This design was run with a modified .lib file in place of the original IHP SG13G2 PDK's. Gate delays, capacitances and power were changed (see the excerpt below), so these are not the results of the original IHP SG13G2. The PDK's .lef, .gds and wire RC files are unchanged.

<file path="config.mk">
export PLATFORM = ihp-sg13g2
export DESIGN_NAME = burst_compare
export DESIGN_NICKNAME = d
export VERILOG_FILES = /design/src/rtl/sdram_traffic_checker_burst_compare.sv
export SDC_FILE = /design/constraint.sdc
export NUM_CORES = 1
export LEC_CHECK = 0
export ABC_CLOCK_PERIOD_IN_PS = 6000
export BUFFER_PORTS_ARGS = -buffer_cell sg13g2_buf_2
export CORE_MARGIN = 18
export CORE_UTILIZATION = 38
export DETAILED_ROUTE_END_ITERATION = 10
export LIB_FILES = /design/modified/sg13g2_stdcell_typ_1p20V_25C.lib
export PLACE_DENSITY_LB_ADDON = 0.05
export SLEW_MARGIN = 20
export SYNTH_ARGS = -nofsm -noshare
export SYNTH_HDL_FRONTEND = slang
export SYNTH_SLANG_ARGS = --single-unit
</file>
<file path="constraint.sdc">
create_clock -name vclk -period 6
set_input_delay 1.2 -clock vclk [all_inputs]
set_output_delay 1.2 -clock vclk [all_outputs]
set_load 0.005 [all_outputs]
</file>
<file path="src/rtl/sdram_traffic_checker_burst_compare.sv">
// Combinational per-lane compare of one read burst against its expected words:
// mismatch mask, number of mismatching lanes and the lowest mismatching lane.
module burst_compare #(
  parameter int DATA_WIDTH   = 16,
  parameter int BURST_LENGTH = 8,
  localparam int CNT_W  = $clog2(BURST_LENGTH) + 1,
  localparam int LANE_W = (BURST_LENGTH > 1) ? $clog2(BURST_LENGTH) : 1
) (
  input  logic [DATA_WIDTH*BURST_LENGTH-1:0] burst,
  input  logic [DATA_WIDTH*BURST_LENGTH-1:0] expected,
  output logic [BURST_LENGTH-1:0]            mismatch,
  output logic [CNT_W-1:0]                   mismatch_count,
  output logic [LANE_W-1:0]                  lowest_index
);

  // Lane compare and popcount.
  always_comb begin
    mismatch       = '0;
    mismatch_count = '0;
    for (int i = 0; i < BURST_LENGTH; i++) begin
      mismatch[i]    = (burst[i*DATA_WIDTH +: DATA_WIDTH] != expected[i*DATA_WIDTH +: DATA_WIDTH]);
      mismatch_count = mismatch_count + CNT_W'(mismatch[i]);
    end
  end

  // Scanning downwards leaves the lowest mismatching lane as the final value.
  always_comb begin
    lowest_index = '0;
    for (int i = BURST_LENGTH - 1; i >= 0; i--) begin
      if (mismatch[i]) begin
        lowest_index = LANE_W'(i);
      end else begin
        lowest_index = lowest_index;
      end
    end
  end

endmodule

</file>
<file path="ihp-sg13g2_excerpts/config.mk">
# Some lines of ihp-sg13g2/config.mk
# A value set with ?= is a default, which the design's own settings replace.
export DONT_USE_CELLS += \
sg13g2_lgcp_1 \
sg13g2_sighold \
sg13g2_slgcp_1 \
sg13g2_dfrbp_2
export CORE_MARGIN ?= 17.5
export PLACE_DENSITY ?= 0.65
export MIN_ROUTING_LAYER    ?= Metal2
export MAX_ROUTING_LAYER    ?= Metal5
</file>
<file path="ihp-sg13g2_excerpts/tech.lef">
# Some lines of ihp-sg13g2/lef/sg13g2_tech.lef
LAYER Metal1
  TYPE ROUTING ;
  DIRECTION HORIZONTAL ;
  PITCH 0.42 ;
  WIDTH 0.16 ;
END Metal1
LAYER Metal2
  TYPE ROUTING ;
  DIRECTION VERTICAL ;
  PITCH 0.48 ;
  WIDTH 0.20 ;
END Metal2
LAYER Metal3
  TYPE ROUTING ;
  DIRECTION HORIZONTAL ;
  PITCH 0.42 ;
  WIDTH 0.20 ;
END Metal3
LAYER Metal4
  TYPE ROUTING ;
  DIRECTION VERTICAL ;
  PITCH 0.48 ;
  WIDTH 0.20 ;
END Metal4
LAYER Metal5
  TYPE ROUTING ;
  DIRECTION HORIZONTAL ;
  PITCH 0.42 ;
  WIDTH 0.20 ;
END Metal5
# Some lines of ihp-sg13g2/lef/sg13g2_stdcell.lef
SITE CoreSite
  CLASS CORE ;
  SIZE 0.48 BY 3.78 ;
END CoreSite
</file>
<file path="ihp-sg13g2_excerpts/setRC.tcl">
# Some lines of ihp-sg13g2/setRC.tcl
# Resistance in kohm and capacitance in pF, per um of wire. Final timing uses extracted values instead.
set_layer_rc -layer Metal2 -resistance 2.53519E-03 -capacitance 1.69121E-04
set_layer_rc -layer Metal3 -resistance 1.54329E-03 -capacitance 1.82832E-04
set_layer_rc -layer Metal4 -resistance 6.31424E-04 -capacitance 1.66454E-04
set_layer_rc -layer Metal5 -resistance 6.84051E-04 -capacitance 8.57431E-05
set_wire_rc -signal -resistance 2.07259E-03 -capacitance 1.73072E-04
set_wire_rc -clock -resistance 2.48603E-03 -capacitance 1.44812E-04
</file>
<file path="ihp-sg13g2_excerpts/modified/cells.lib">
/* Modified .lib (not the original IHP SG13G2 values) */
/* Excerpt of the modified library that the flow read. It holds, for a selection of cell families,
   the type with the most total area after synthesis (run 1). It also covers part of the worst setup
   path after synthesis (run 1). Delay tables are given for some arcs of that path, cut to the rows
   and columns near its slews and loads. Of an arc's conditions, only those that set its delay on
   the path are kept. The other tables are samples, cut to their first index points. Other cells,
   attributes and tables are omitted. */
/* /design/modified/sg13g2_stdcell_typ_1p20V_25C.lib (modified) */
library (sg13g2_stdcell_typ_1p20V_25C) {
  delay_model : table_lookup;
  capacitive_load_unit (1,pf);
  leakage_power_unit : "1pW";
  time_unit : "1ns";
  voltage_unit : "1V";
  input_threshold_pct_fall : 50;
  input_threshold_pct_rise : 50;
  nom_voltage : 1.2;
  output_threshold_pct_fall : 50;
  output_threshold_pct_rise : 50;
  slew_lower_threshold_pct_fall : 20;
  slew_lower_threshold_pct_rise : 20;
  slew_upper_threshold_pct_fall : 80;
  slew_upper_threshold_pct_rise : 80;
  power_lut_template (POWER_7x7ds1) {
    variable_1 : input_transition_time;
    variable_2 : total_output_net_capacitance;
  }
  lu_table_template (TIMING_DELAY_7x7ds1) {
    variable_1 : input_net_transition;
    variable_2 : total_output_net_capacitance;
  }
  cell (sg13g2_a21oi_1) {
    area : 9.072;
    cell_leakage_power : 274.745;
    pin (Y) {
      direction : "output";
      function : "!((A1*A2)+B1)";
      max_capacitance : 0.3;
      timing () {
        related_pin : "A1";
        timing_sense : negative_unate;
        timing_type : combinational;
        cell_rise (TIMING_DELAY_7x7ds1) {
          index_1 ("0.0186, 0.0966, 0.174");
          index_2 ("0.001, 0.0234");
          values ( \
            "0.0375282, 0.142962", \
            "0.0581182, 0.16893", \
            "0.0693893, 0.190762" \
          );
        }
      }
    }
    pin (A1) {
      direction : "input";
      capacitance : 0.00301392;
    }
    pin (A2) {
      direction : "input";
      capacitance : 0.00304949;
    }
    pin (B1) {
      direction : "input";
      capacitance : 0.00287829;
    }
  }
  cell (sg13g2_and2_1) {
    area : 9.072;
    cell_leakage_power : 333.016;
    pin (X) {
      direction : "output";
      function : "(A*B)";
      max_capacitance : 0.3;
      timing () {
        related_pin : "A";
        timing_sense : positive_unate;
        timing_type : combinational;
        cell_rise (TIMING_DELAY_7x7ds1) {
          index_1 ("0.0186, 0.0966");
          index_2 ("0.001, 0.0234");
          values ( \
            "0.0570158, 0.116171", \
            "0.084699, 0.144691" \
          );
        }
      }
    }
    pin (A) {
      direction : "input";
      capacitance : 0.00269511;
    }
    pin (B) {
      direction : "input";
      capacitance : 0.00268829;
    }
  }
  cell (sg13g2_buf_2) {
    area : 9.072;
    cell_leakage_power : 295.918;
    pin (X) {
      direction : "output";
      function : "A";
      max_capacitance : 0.6;
      timing () {
        related_pin : "A";
        timing_sense : positive_unate;
        timing_type : combinational;
        cell_rise (TIMING_DELAY_7x7ds1) {
          index_1 ("0.0186, 0.0966, 0.174");
          index_2 ("0.001, 0.0468");
          values ( \
            "0.0627965, 0.141346", \
            "0.104729, 0.18449", \
            "0.131861, 0.21328" \
          );
        }
      }
    }
    pin (A) {
      direction : "input";
      capacitance : 0.00301215;
    }
  }
  cell (sg13g2_inv_1) {
    area : 5.4432;
    cell_leakage_power : 97.0249;
    pin (Y) {
      direction : "output";
      function : "!(A)";
      max_capacitance : 0.3;
      timing () {
        related_pin : "A";
        timing_sense : negative_unate;
        timing_type : combinational;
        cell_rise (TIMING_DELAY_7x7ds1) {
          index_1 ("0.0186, 0.0966, 0.174");
          index_2 ("0.001, 0.0234");
          values ( \
            "0.0213873, 0.0882928", \
            "0.0414267, 0.132474", \
            "0.0514377, 0.167471" \
          );
        }
      }
    }
    pin (A) {
      direction : "input";
      capacitance : 0.00346961;
    }
  }
  cell (sg13g2_mux2_1) {
    area : 18.144;
    cell_leakage_power : 573.97;
    pin (X) {
      direction : "output";
      function : "(!S*A0)+(S*A1)";
      max_capacitance : 0.3;
      timing () {
        related_pin : "S";
        timing_sense : negative_unate;
        timing_type : combinational;
        when : "(A0 * !A1)";
        cell_rise (TIMING_DELAY_7x7ds1) {
          index_1 ("0.0186, 0.0966, 0.174, 0.3294");
          index_2 ("0.001, 0.0234");
          values ( \
            "0.132896, 0.212525", \
            "0.171192, 0.25094", \
            "0.195009, 0.274727", \
            "0.228813, 0.308605" \
          );
        }
      }
    }
    pin (A0) {
      direction : "input";
      capacitance : 0.00291958;
    }
    pin (A1) {
      direction : "input";
      capacitance : 0.00302884;
    }
    pin (S) {
      direction : "input";
      capacitance : 0.00530283;
    }
  }
  cell (sg13g2_nand4_1) {
    area : 10.8864;
    cell_leakage_power : 236.255;
    pin (Y) {
      direction : "output";
      function : "!(A*B*C*D)";
      max_capacitance : 0.3;
      timing () {
        related_pin : "D";
        timing_sense : negative_unate;
        timing_type : combinational;
        cell_fall (TIMING_DELAY_7x7ds1) {
          index_1 ("0.0186, 0.0966, 0.174");
          index_2 ("0.001, 0.0234");
          values ( \
            "0.0871041, 0.273935", \
            "0.114234, 0.304484", \
            "0.132825, 0.329108" \
          );
        }
      }
      internal_power () {
        related_pin : "D";
        rise_power (POWER_7x7ds1) {
          index_1 ("0.0186, 0.0966, 0.174");
          index_2 ("0.001, 0.0234, 0.039");
          values ( \
            "0.00221519, 0.00217961, 0.00217707", \
            "0.00202328, 0.00210065, 0.00205225", \
            "0.00204476, 0.00204782, 0.00207184" \
          );
        }
      }
    }
    pin (A) {
      direction : "input";
      capacitance : 0.00327297;
    }
    pin (B) {
      direction : "input";
      capacitance : 0.00343179;
    }
    pin (C) {
      direction : "input";
      capacitance : 0.00345314;
    }
    pin (D) {
      direction : "input";
      capacitance : 0.00341925;
    }
  }
  cell (sg13g2_nor2_2) {
    area : 10.8864;
    pin (Y) {
      direction : "output";
      function : "!(A+B)";
      max_capacitance : 0.3;
      timing () {
        related_pin : "B";
        timing_sense : negative_unate;
        timing_type : combinational;
        cell_fall (TIMING_DELAY_7x7ds1) {
          index_1 ("0.0186, 0.0966, 0.174, 0.3294");
          index_2 ("0.001, 0.0234");
          values ( \
            "0.0229182, 0.0552281", \
            "0.0448146, 0.100978", \
            "0.0563549, 0.130922", \
            "0.0702705, 0.174411" \
          );
        }
      }
    }
    pin (A) {
      direction : "input";
      capacitance : 0.00603545;
    }
    pin (B) {
      direction : "input";
      capacitance : 0.00582849;
    }
  }
  cell (sg13g2_nor4_1) {
    area : 10.8864;
    cell_leakage_power : 131.686;
    pin (Y) {
      direction : "output";
      function : "!(A+B+C+D)";
      max_capacitance : 0.3;
      timing () {
        related_pin : "A";
        timing_sense : negative_unate;
        timing_type : combinational;
        cell_rise (TIMING_DELAY_7x7ds1) {
          index_1 ("0.0186, 0.0966, 0.174");
          index_2 ("0.001, 0.0234");
          values ( \
            "0.134409, 0.443818", \
            "0.163747, 0.474061", \
            "0.183294, 0.496459" \
          );
        }
      }
      internal_power () {
        related_pin : "D";
        rise_power (POWER_7x7ds1) {
          index_1 ("0.0186, 0.0966, 0.174");
          index_2 ("0.001, 0.0234");
          values ( \
            "0.00363898, 0.00394888", \
            "0.00346833, 0.00371538", \
            "0.00357019, 0.00364602" \
          );
        }
      }
    }
    pin (A) {
      direction : "input";
      capacitance : 0.00310622;
    }
    pin (B) {
      direction : "input";
      capacitance : 0.00312312;
    }
    pin (C) {
      direction : "input";
      capacitance : 0.00309122;
    }
    pin (D) {
      direction : "input";
      capacitance : 0.00294589;
    }
  }
  cell (sg13g2_o21ai_1) {
    area : 9.072;
    cell_leakage_power : 305.202;
    pin (Y) {
      direction : "output";
      function : "!((A1+A2)*B1)";
      max_capacitance : 0.3;
      timing () {
        related_pin : "A1";
        timing_sense : negative_unate;
        timing_type : combinational;
        cell_rise (TIMING_DELAY_7x7ds1) {
          index_1 ("0.0186, 0.0966");
          index_2 ("0.001, 0.0234");
          values ( \
            "0.0421101, 0.140885", \
            "0.0600694, 0.1613" \
          );
        }
      }
    }
    pin (A1) {
      direction : "input";
      capacitance : 0.00377614;
    }
    pin (A2) {
      direction : "input";
      capacitance : 0.00374147;
    }
    pin (B1) {
      direction : "input";
      capacitance : 0.00359479;
    }
  }
  cell (sg13g2_or3_1) {
    area : 12.7008;
    cell_leakage_power : 342.604;
    pin (X) {
      direction : "output";
      function : "(A+B+C)";
      max_capacitance : 0.3;
      timing () {
        related_pin : "A";
        timing_sense : positive_unate;
        timing_type : combinational;
        cell_rise (TIMING_DELAY_7x7ds1) {
          index_1 ("0.0186, 0.0966");
          index_2 ("0.001, 0.0234");
          values ( \
            "0.0574552, 0.117655", \
            "0.0938434, 0.154395" \
          );
        }
      }
    }
    pin (A) {
      direction : "input";
      capacitance : 0.00254235;
    }
    pin (B) {
      direction : "input";
      capacitance : 0.00247708;
    }
    pin (C) {
      direction : "input";
      capacitance : 0.00235502;
    }
  }
  cell (sg13g2_xnor2_1) {
    area : 14.5152;
    cell_leakage_power : 264.883;
    pin (Y) {
      direction : "output";
      function : "!(A^B)";
      max_capacitance : 0.3;
      timing () {
        related_pin : "A";
        timing_sense : positive_unate;
        timing_type : combinational;
        when : "B";
        cell_fall (TIMING_DELAY_7x7ds1) {
          index_1 ("0.0186, 0.0966, 0.174, 0.3294, 0.6408");
          index_2 ("0.001, 0.0234");
          values ( \
            "0.0548186, 0.129322", \
            "0.0821852, 0.156844", \
            "0.100234, 0.175261", \
            "0.126156, 0.202019", \
            "0.162074, 0.240425" \
          );
        }
      }
      timing () {
        related_pin : "B";
        timing_sense : non_unate;
        timing_type : combinational;
        cell_rise (TIMING_DELAY_7x7ds1) {
          index_1 ("0.0186, 0.0966");
          index_2 ("0.001, 0.0234, 0.039");
          values ( \
            "0.0362978, 0.138762, 0.208079", \
            "0.0580881, 0.166492, 0.236033" \
          );
        }
      }
      internal_power () {
        related_pin : "B";
        rise_power (POWER_7x7ds1) {
          index_1 ("0.0186, 0.0966");
          index_2 ("0.001, 0.0234");
          values ( \
            "0.00867058, 0.00863454", \
            "0.00830304, 0.00847488" \
          );
        }
      }
    }
    pin (A) {
      direction : "input";
      capacitance : 0.00545314;
    }
    pin (B) {
      direction : "input";
      capacitance : 0.00493566;
    }
  }
  cell (sg13g2_xor2_1) {
    area : 14.5152;
    pin (X) {
      direction : "output";
      function : "(A^B)";
      max_capacitance : 0.3;
      timing () {
        related_pin : "A";
        timing_sense : positive_unate;
        timing_type : combinational;
        when : "!B";
        cell_fall (TIMING_DELAY_7x7ds1) {
          index_1 ("0.0186, 0.0966");
          index_2 ("0.001, 0.0234");
          values ( \
            "0.0674958, 0.114876", \
            "0.0897681, 0.137929" \
          );
        }
      }
    }
    pin (A) {
      direction : "input";
      capacitance : 0.00557291;
    }
    pin (B) {
      direction : "input";
      capacitance : 0.00498154;
    }
  }
}
</file>
Results with the modified .lib:
Word-level counts from Yosys, hierarchy flattened
Cells that the tools add are included.
{ "word_totals": {"regBits": 0, "in_bits": 256, "word_cells": 23} }
{ "classes": {"add_sub_neg": 7, "n_eq_ne": 8, "mux": 8} }
{ "op_table": {"columns": ["op", "n"], "rows": [
  ["!= test 16 bit", 8],
  ["2-to-1 mux 3 bit", 8],
  ["adder 4 x 1 -> 4 bit", 4],
  ["adder 3 x 1 -> 4 bit", 1],
  ["adder 2 x 1 -> 3 bit", 1],
  ["adder 1 x 1 -> 2 bit", 1]
]} }

Logic depth before layout (Yosys ltp)
Gate-level depths: netlist (run 1).
{ "logic_depth": {"depth_word": 9, "mapped_depth": 11, "depth_no_buf": 10} }

Worst setup path before layout (run 1)
OpenSTA, ideal clock, no wires.
{ "synth_path": {"path_kind": "input-to-output", "startpoint": "input port burst[10]", "endpoint": "output port mismatch_count[1]", "arrival_ns": 2.547, "slack_ns": 2.253, "stages": 9, "path_buffers": 0, "path_cell_list": "xor2_1 nor4_1 nand4_1 xnor2_1 xnor2_1 nor2_2 mux2_1 nand4_1 xnor2_1"} }
{ "synth_between": {"elab_chain_len": 8} }
{ "synth_rtl": {"columns": ["item", "line", "source"], "rows": [
  ["from (decl)", "9", "input logic [DATA_WIDTH*BURST_LENGTH-1:0] burst,"],
  ["!= test 16 bit", "21", "mismatch[i] = (burst[i*DATA_WIDTH +: DATA_WIDTH] != expected[i*DATA_WIDTH +: DATA_WIDTH]);"],
  ["named net mismatch[0]", "11", "output logic [BURST_LENGTH-1:0] mismatch,"],
  ["adder 1 x 1 -> 2 bit", "22", "mismatch_count = mismatch_count + CNT_W'(mismatch[i]);"],
  ["adder 2 x 1 -> 3 bit", "22", null],
  ["adder 3 x 1 -> 4 bit", "22", null],
  ["adder 4 x 1 -> 4 bit (4 in series)", "22", null],
  ["to (decl)", "12", "output logic [CNT_W-1:0] mismatch_count,"]
]} }
The timed path passes the listed nets, and every way through them passes these cells.

Final worst setup path (run 1)
{ "layout_path": {"startpoint": "input port burst[16]", "endpoint": "output port mismatch_count[1]"} }
{ "layout_between": {"elab_chain_len": 8} }
{ "layout_rtl": {"columns": ["item", "line"], "rows": [
  ["!= test 16 bit", "21"],
  ["adder 1 x 1 -> 2 bit", "22"],
  ["adder 2 x 1 -> 3 bit", "22"],
  ["adder 3 x 1 -> 4 bit", "22"],
  ["adder 4 x 1 -> 4 bit (4 in series)", "22"]
]} }
No other way between the ends.

Cells and area after synthesis (run 1), for the excerpt's cell types
{ "synth_cells_by_type": {"columns": ["cell", "n", "total_area_um2"], "rows": [
  ["xnor2_1", 72, 1045.1],
  ["xor2_1", 65, 943.5],
  ["nand4_1", 20, 217.7],
  ["nor4_1", 18, 196.0],
  ["a21oi_1", 8, 72.6],
  ["mux2_1", 2, 36.3],
  ["inv_1", 5, 27.2],
  ["o21ai_1", 3, 27.2],
  ["and2_1", 2, 18.1],
  ["buf_2", 2, 18.1],
  ["or3_1", 1, 12.7],
  ["nor2_2", 1, 10.9],
  ["types not in the excerpt (10)", 36, 353.8],
  ["total", 235, 2979.2]
]} }

Cell delays on the worst setup path before layout (run 1)
OpenSTA, ideal clock, no wires.
{ "synth_path_start": {"path_kind": "input-to-output", "input_arrival_ns": 1.2000} }
{ "synth_path_arcs": {"columns": ["cell", "arc", "edges", "in_slew_ns", "output_load_pF", "arc_delay_ns"], "rows": [
  ["xor2_1", "A to X", "fall to fall", 0.0000, 0.0031, 0.0667],
  ["nor4_1", "A to Y", "fall to rise", 0.0289, 0.0036, 0.1736],
  ["nand4_1", "D to Y", "rise to fall", 0.1427, 0.0233, 0.3184],
  ["xnor2_1", "A to Y", "fall to fall", 0.3026, 0.0049, 0.1349],
  ["xnor2_1", "B to Y", "fall to rise", 0.0612, 0.0142, 0.1106],
  ["nor2_2", "B to Y", "rise to fall", 0.1365, 0.0088, 0.0735],
  ["mux2_1", "S to X", "fall to rise", 0.0982, 0.0036, 0.1809],
  ["nand4_1", "C to Y", "rise to fall", 0.0414, 0.0112, 0.1764],
  ["xnor2_1", "A to Y", "fall to fall", 0.1662, 0.0050, 0.1118]
]} }
{ "synth_capture": {"arrival_ns": 2.5467, "required_time_ns": 4.8000, "slack_ns": 2.2533} }

Results with the modified .lib:
==> summary.md, run 1 <==
| Metric | Value |
|---|---|
| Status | completed |
| Final setup violation count | 0 |
| Well Taps | 0 |
| P_comb | 107 µW |
| Total Power | 108 µW |
| Post-Syn Instances | 235 |
| Hold_buf cts | 0 |
| Post-place setup slack | 1.88 ns |
| WL final | 13000 µm |
| # nets final | 763 |
| Worst setup margin | 1.89 ns |
| Overall routing resource usage | 10.7% |
| Placeable Area | 0.00764 mm² |
| Ratio of cells with drive above 1 in the final layout | 54.5% |
| Diodes inserted | 0 |
| Cell count of the worst hold path | 6 |
| Die X | 125 µm |
| I/O Buffers | 271 |
| Antenna Nets Post-Route | 0 |
| Top pwr grp | combinational logic |
| Leak Pwr | 0.315 µW |
| Worst-path maximum fanout | 6 |
| Sw power | 37.2 µW |
| Pin count of the biggest net entering global routing | 9 |
| Antenna violations before repair | 0 |
| Drt first pass iters | 4 |
| CP top delay family | simple AND/OR/NAND/NOR gates |
| P per Cell Area | 19.8 mW/mm² |
| Die ar. | 0.0155 mm² |
| Final HPWL DP | 12400 µm |
| Critical path depth in cells | 11 |
| Max-fanout violation count | 0 |
| DR vias | 2397 |
| CP endpoint | mismatch_count[1] |
| Top-count cell post-synth | xnor2_1 |
| Postcts setup bufs | 0 |
| Number of clock buffers in the layout | 0 |
| Arrival @ worst endpoint | 2.91 ns |
| WP data required | 4.80 ns |
| Starting Density | 39.0% |
| Minimum clock period | 4.11 ns |
| FP Rows | 23 |
| Period utilization | 68.5% |
| Post-synth top area share | 35.1% |
| Io pins | 271 |
| Synth unique cells | 22 |
| Worst Setup Path Type | in -> out |
| First-pass GRT wire length | 18500 µm |
| Die height | 125 µm |
| Syn Area/Cell | 12.7 µm² |
| Setup crit start | burst[16] |
| Final hold violations | 0 |
| Drt initial violations | 109 |
| Sequential group power | 0 µW |
| CP Cell Sequence | buf_2, xor2_1, nor4_1, nand4_1, xnor2_1, xnor2_1, nor2_2, mux2_1, nand4_1, xnor2_1, buf_2 |
| Detail-routed net length per standard cell | 25.8 µm |
| P_int | 70.0 µW |
| Flop pwr share | 0% |
| CP bufs+invs | 2 |
| DRC viols | 0 |
| Max cap viols | 0 |
| Syn Nets | 491 |
| Gate power share | 99.8% |
| Setup tns final | 0 ns |
| Crit-path most repeated cell | xnor2_1 |
| Worst path max stage delay | 0.37 ns |
| Largest cells by area after synthesis | xnor2_1 35%, xor2_1 32%, nand4_1 7.3%, nor4_1 6.6%, nor2_1 2.7% |
| FF+latch area | 0 µm² |
| Worst min-delay path class | in -> out |
| Final max-slew violation count | 0 |
| Gr ovfl total | 0 |
| Vias in the first global route | 2564 |
| CP Capture Type | output port |
| Slowest cell on the critical path | nand4_1 |
| Commonest cells post-synth | 72 x xnor2_1, 65 x xor2_1, 20 x nand4_1 |
| RSZ-0062 raised after global routing | no |
| Area leader, netlist | xnor2_1 |
| Slew headroom | 77.6% |
| Vias per inst | 4.75 |
| Mapped cell area | 0.00298 mm² |
| Maximum vdd drop | 205 µV |
| Slew @ Worst Pin | 0.561 ns |
| Yosys warning count | 1 |
| F_max | 243 MHz |
| Switching Share | 34.6% |
| P&R area growth vs syn | 82.2% |
| Seq cells | 0 |
| Startpoint Class | primary input |
| PostCTS Resize Cnt | 0 |
| GP Congestion | 0.626 |
| Register area share after synthesis | 0% |
power by group through the flow:
stage          Combinational (µW)  Clock, µW  Sequential (µW)
2_1_floorplan                44.9          0                0
3_3_place_gp                  103          0                0
3_5_place_dp                  107          0                0
4_1_cts                       107          0                0
5_1_grt                       115          0                0
layer usage:
metal | GRT usage, % | vias to the layer above | routed length (µm)
Metal5 | 0 | - | 0
Metal4 | 0 | 0 | 271
Metal3 | 15.7 | 41 | 5300
Metal2 | 28.8 | 1008 | 7470
Metal1 | - | 1348 | -
cells by family (layout without fill, tap and decap cells):
group / count (synthesis) / in the layout / share of synthesized area, %
mux: 2 / 2 / 1.22
simple gates: 74 / 74 / 25.4
xor+xnor: 137 / 137 / 66.7
buf+inv: 7 / 277 / 1.52
compound gates: 15 / 15 / 5.12
final cells by class:
class	count	area, µm²
timing repair buffer	272	2470
multi-input combinational	228	2930
inverter	5	27.2
fill	445	2210
layout by cell type (no fill, tap or decap):
cell type | synthesis | routed
buf_2 | 2 | 271
xnor2_1 | 72 | 72
xor2_1 | 65 | 65
nand4_1 | 20 | 20
nor4_1 | 18 | 18
nor2_1 | 11 | 11
nand2_1 | 9 | 9
a21oi_1 | 8 | 8
inv_1 | 5 | 5
nor4_2 | 3 | 3
nor2b_1 | 3 | 3
o21ai_1 | 3 | 3
a21o_1 | 3 | 3
nor3_1 | 3 | 3
and2_1 | 2 | 2
mux2_1 | 2 | 2
and4_1 | 1 | 1
nand2b_1 | 1 | 1
nor2_2 | 1 | 1
nand3b_1 | 1 | 1
a221oi_1 | 1 | 1
or3_1 | 1 | 1
buf_1 | 0 | 1
metrics by stage:
stage | hold slack, ns | instance area [µm²] | std cells | util, %
after floorplan | 2.59 | 2980 | 235 | -
after global placement | 2.79 | 5430 | 505 | 71.1
after detailed placement | 2.79 | 5430 | 505 | 71.1
after CTS | 2.79 | 5430 | 505 | 71.1
after global routing | 2.82 | 5430 | 505 | 71.1
final | 2.78 | 5430 | 505 | 71.1
worst min-delay path by stage:
stage	start	endpoint	slack, ns
global route	expected[102]	mismatch[6]	2.82
floorplan	expected[28]	mismatch[1]	2.59
finish	expected[98]	mismatch[6]	2.78
CTS	expected[109]	mismatch[6]	2.79
detailed placement	expected[109]	mismatch[6]	2.79
global placement	expected[96]	mismatch[6]	2.79
(Power assumes the default switching activity.)
==> run 2: changes to the inputs <==
ABC_CLOCK_PERIOD_IN_PS = 3650   (was 6000)
CORE_UTILIZATION = 31   (was 38)
clock period = 3.65 ns   (was 6 ns; I/O delays follow)
Results with the modified .lib:
==> summary.md, run 2 (synthesis results as in run 1) <==
| Metric | Value |
|---|---|
| Worst Setup Path Type | in -> out |
| Max cap viols | 0 (unchanged) |
| Top pwr grp | combinational logic |
| Gr ovfl total | 0 (unchanged) |
| Sequential group power | 0 µW |
| Postcts setup bufs | 0 (unchanged) |
| Number of clock buffers in the layout | 0 (unchanged) |
| Gate power share | 99.8% (about the same) |
| Metal3 wire length | 5550 µm (+4.6%) |
| Drt first pass iters | 4 (unchanged) |
| CP top delay family | simple AND/OR/NAND/NOR gates |
| Minimum clock period | 3.20 ns |
| # nets final | 766 (+0.39%) |
| Placeable Area | 0.00921 mm² (+21%) |
| P_int | 115 µW (+64%) |
| P&R area growth vs syn | 82.9% |
| Slew @ Worst Pin | 0.517 ns (-0.0437 ns) |
| DR vias | 2331 (-2.8%) |
| Antenna Nets Post-Route | 0 (unchanged) |
| Diodes inserted | 0 (unchanged) |
| Die X | 134 µm (+7.6%) |
| Period utilization | 87.6% |
| WP data required | 2.92 ns (-1.88 ns) |
| Final HPWL DP | 12100 µm (-2.3%) |
| Commonest cells after routing, fill and taps aside | 271 x buf_2, 72 x xnor2_1, 65 x xor2_1, 20 x nand4_1, 18 x nor4_1 |
| FF+latch area | 0 µm² (unchanged) |
| Arrival @ worst endpoint | 2.47 ns (-0.44 ns) |
| Most common cell after layout, fill and taps aside | buf_2 |
| Drt initial violations | 80 (-27%) |
| Slew headroom | 79.4% (+1.7 points) |
| Switching Share | 33.8% (-0.77 points) |
| FP Rows | 25 (+8.7%) |
| Starting Density | 32.4% (-6.7 points) |
| First-pass GRT wire length | 17200 µm (-6.7%) |
| Hold_buf cts | 0 (unchanged) |
| Flop pwr share | 0% (unchanged) |
| Seq cells | 0 (unchanged) |
| Antenna violations before repair | 0 (unchanged) |
| Fillers | 554 (+24%) |
| PostCTS Resize Cnt | 0 (unchanged) |
| P per Cell Area | 32.1 mW/mm² (+62%) |
| Vias per inst | 4.59 (-3.3%) |
| Sw power | 59.1 µW (+59%) |
| CP bufs+invs | 2 (unchanged) |
| Io pins | 271 (unchanged) |
| Ratio of cells with drive above 1 in the final layout | 54.1% (-0.32 points) |
| Maximum vdd drop | 247 µV (+21%) |
| Overall routing resource usage | 8.69% (-2.0 points) |
| I/O Buffers | 271 (unchanged) |
| P_comb | 174 µW (+63%) |
| Status | completed |
| Well Taps | 0 (unchanged) |
| Max-fanout violation count | 0 (unchanged) |
| Vias in the first global route | 2502 (-2.4%) |
| WL Metal2 | 7120 µm (-4.6%) |
| WHS | 1.88 ns (-0.909 ns) |
| Die height | 134 µm (+7.6%) |
| Pin count of the biggest net entering global routing | 9 (unchanged) |
| Worst min-delay path class | in -> out |
| Startpoint Class | primary input |
| Final max-slew violation count | 0 (unchanged) |
| WL Metal4 | 47 µm (-83%) |
| WL final | 12700 µm (-2.5%) |
| Multi-input gate area | 0.00293 mm² (unchanged) |
| Worst-path maximum fanout | 6 (unchanged) |
| Leak Pwr | 0.528 µW (+67%) |
| CP Capture Type | output port |
| Setup tns final | 0 ns (unchanged) |
| Final hold violations | 0 (unchanged) |
| Slowest cell on the critical path | nand4_1 |
| Die ar. | 0.0180 mm² (+16%) |
| Worst path max stage delay | 0.39 ns (+0.02 ns) |
| F_max | 313 MHz |
| RSZ-0062 raised after global routing | no |
| Crit-path most repeated cell | xnor2_1 |
| GP Congestion | 0.609 (-2.6%) |
| Final setup violation count | 0 (unchanged) |
| Detail-routed net length per standard cell | 25.0 µm (-3.1%) |
| CP Cell Sequence | buf_2, xor2_1, nor4_1, nand4_1, xnor2_1, xnor2_1, nor2_2, mux2_1, nand4_1, xnor2_1, buf_2 |
| DRC viols | 0 (unchanged) |
[run 2: layer usage]
layer   global-route usage, %  vias up  share of wire [%]
Metal1                      -     1354                  -
Metal2                   21.8      957                 56
Metal3                   13.9       20                 44
Metal5                      0        -                  0
Metal4                      0        0               0.37
[run 2: path summary, 6_finish.rpt]
kind | from | endpoint | slack, ns | depth (start not counted)
max | burst[10] | mismatch_count[1] | 0.45 | 11
min | expected[28] | mismatch[1] | 1.88 | 5
[run 2: layout make-up]
class / instances / area share (%)
Inverter: 5 / 0.500
Multi-Input combinational cell: 228 / 53.8
Timing Repair Buffer: 275 / 45.7
[run 2: stage by stage]
stage	worst slack, ns	instance area [µm²]	power [µW]	util [%]	instances
final	0.451	5450	175	59.2	508
after global routing	0.306	5450	188	59.2	508
after CTS	0.454	5450	174	59.2	508
after detailed placement	0.461	5450	174	59.2	508
after global placement	0.501	5450	170	59.2	508
after floorplan	0.843	2980	73.8	-	235
[run 2: power groups by stage]
stage / logic (µW) / registers [µW] / clock network [µW]
floorplan: 73.8 / 0 / 0
global placement: 170 / 0 / 0
detailed placement: 174 / 0 / 0
CTS: 174 / 0 / 0
global route: 188 / 0 / 0
==> run 3: changes to the inputs <==
PLACE_DENSITY = 0.77   (was default)
PLACE_DENSITY_LB_ADDON = default   (was 0.05)
Results with the modified .lib:
==> summary.md, run 3 (synthesis results as in run 1) <==
| Metric | Value |
|---|---|
| Status | completed |
| Detail-routed net length per standard cell | 26.6 µm (+6.2%) |
| Gr ovfl total | 0 (unchanged) |
| CP Cell Sequence | buf_2, xor2_1, nor4_1, nand4_1, xnor2_1, xnor2_1, nor2_2, mux2_1, nand4_1, xnor2_1, buf_2 |
| Antenna Nets Post-Route | 0 (unchanged) |
| F_max | 319 MHz (+2.0%) |
| GRT Metal3 Usage | 15.3% (+1.5 points) |
| FF+latch area | 0 µm² (unchanged) |
| Worst min-delay path class | in -> out |
| Startpoint Class | primary input |
| HP Start | expected[12] |
| Maximum vdd drop | 312 µV (+26%) |
| Crit-path most repeated cell | xnor2_1 |
| RSZ-0062 raised after global routing | no |
| Max-fanout violation count | 0 (unchanged) |
| Postcts setup bufs | 0 (unchanged) |
| P_int | 115 µW (about the same) |
| Slowest cell on the critical path | nand4_1 |
| Worst-path maximum fanout | 6 (unchanged) |
| Die X | 134 µm (unchanged) |
| Die ar. | 0.0180 mm² (unchanged) |
| Drt first pass iters | 4 (unchanged) |
| Arrival @ worst endpoint | 2.41 ns (-0.06 ns) |
| Switching Share | 34.7% (+0.91 points) |
| Final hold violations | 0 (unchanged) |
| Period utilization | 85.9% (-1.7 points) |
| I/O Buffers | 271 (unchanged) |
| Sw power | 61.5 µW (+4.1%) |
| Number of clock buffers in the layout | 0 (unchanged) |
| Slew headroom | 79.3% (-0.082 points) |
| PostCTS Resize Cnt | 0 (unchanged) |
| WL final | 13500 µm (+6.0%) |
| Routing usage on Metal4 | 0.263% (+0.26 points) |
| Overall routing resource usage | 9.19% (+0.51 points) |
| Slew @ Worst Pin | 0.519 ns (+0.00206 ns) |
| Antenna violations before repair | 0 (unchanged) |
| Commonest cells after routing, fill and taps aside | 271 x buf_2, 72 x xnor2_1, 65 x xor2_1, 20 x nand4_1, 18 x nor4_1 |
| Placed Cells | 507 (-0.20%) |
| Starting Density | 32.4% (unchanged) |
| FP Rows | 25 (unchanged) |
| Placeable Area | 0.00921 mm² (unchanged) |
| Pin count of the biggest net entering global routing | 9 (unchanged) |
| P per Cell Area | 32.5 mW/mm² (+1.5%) |
| Die height | 134 µm (unchanged) |
| Diodes inserted | 0 (unchanged) |
| Drt initial violations | 56 (-30%) |
| Fillers | 555 (+0.18%) |
| P&R area growth vs syn | 82.6% |
| Worst path max stage delay | 0.38 ns (about the same) |
| Final core occ | 59.1% (-0.079 points) |
| Final max-slew violation count | 0 (unchanged) |
| Cell count of the worst hold path | 5 (unchanged) |
| Hold Crit Endpoint | mismatch[0] |
| First-pass GRT wire length | 18300 µm (+6.3%) |
| Vias per inst | 4.76 (+3.7%) |
| # nets final | 765 (-0.13%) |
| Flop pwr share | 0% (unchanged) |
| Max cap viols | 0 (unchanged) |
| CP bufs+invs | 2 (unchanged) |
| Final HPWL DP | 12800 µm (+5.9%) |
| Metal2 usage | 21.9% (+0.16 points) |
| Ratio of cells with drive above 1 in the final layout | 54.2% (+0.11 points) |
| Gate power share | 99.8% (about the same) |
| WP data required | 2.92 ns (about the same) |
| Worst Setup Path Type | in -> out |
| CP Capture Type | output port |
| Top pwr grp | combinational logic |
| Well Taps | 0 (unchanged) |
| DR vias | 2413 (+3.5%) |
| Minimum clock period | 3.14 ns (-0.0637 ns) |
| Sequential group power | 0 µW |
| Setup tns final | 0 ns (unchanged) |
| Final non-filler cell total | 507 (-0.20%) |
| GP Congestion | 0.633 (+3.9%) |
| Most common cell after layout, fill and taps aside | buf_2 |
| Final setup violation count | 0 (unchanged) |
| Seq cells | 0 (unchanged) |
| DRC viols | 0 (unchanged) |
| Vias in the first global route | 2511 (+0.36%) |
| P_comb | 177 µW (about the same) |
| Io pins | 271 (unchanged) |
| Hold_buf cts | 0 (unchanged) |
| CP top delay family | simple AND/OR/NAND/NOR gates |
| Setup crit start | burst[21] |
| Grt peak-use layer | Metal2 |
| Leak Pwr | 0.527 µW (about the same) |
[run 3: layer usage]
metal	wire, µm	vias up
Metal5	0	-
Metal4	181	0
Metal3	6290	36
Metal2	7010	1026
Metal1	-	1351
[run 3: per-stage QoR]
step	power (µW)	hold WS (ns)	setup WS, ns	area (µm²)
6_report	177	1.89	0.515	5440
5_1_grt	190	1.93	0.298	5440
4_1_cts	176	1.89	0.467	5440
3_5_place_dp	176	1.89	0.469	5440
3_3_place_gp	170	1.88	0.494	5440
2_1_floorplan	73.8	1.65	0.843	2980
[run 3: layout make-up]
type,count,area (µm²),share of cell area (%)
Inverter,5,27.2,0.500
Multi-Input combinational cell,228,2930,53.9
Timing Repair Buffer,274,2480,45.6
[run 3: how the worst max path moves through the flow]
stage | depth (start not counted) | slack, ns | to
finish | 11 | 0.51 | mismatch_count[1]
global route | 11 | 0.30 | mismatch_count[1]
CTS | 11 | 0.47 | mismatch_count[1]
detailed placement | 11 | 0.47 | mismatch_count[1]
global placement | 11 | 0.49 | mismatch_count[1]
floorplan | 9 | 0.84 | mismatch_count[1]
[run 3: worst min-delay path, cell delays in order]
cell and delay [ns]:
buf_2 0.06, xor2_1 0.06, nor4_1 0.05, nand4_1 0.12, buf_2 0.14
[run 3: power groups by stage]
| stage | logic, µW | clock network [µW] | registers [µW] |
|---|---|---|---|
| after detailed placement | 176 | 0 | 0 |
| after global routing | 190 | 0 | 0 |
| after floorplan | 73.8 | 0 | 0 |
| after CTS | 176 | 0 | 0 |
| after global placement | 170 | 0 | 0 |
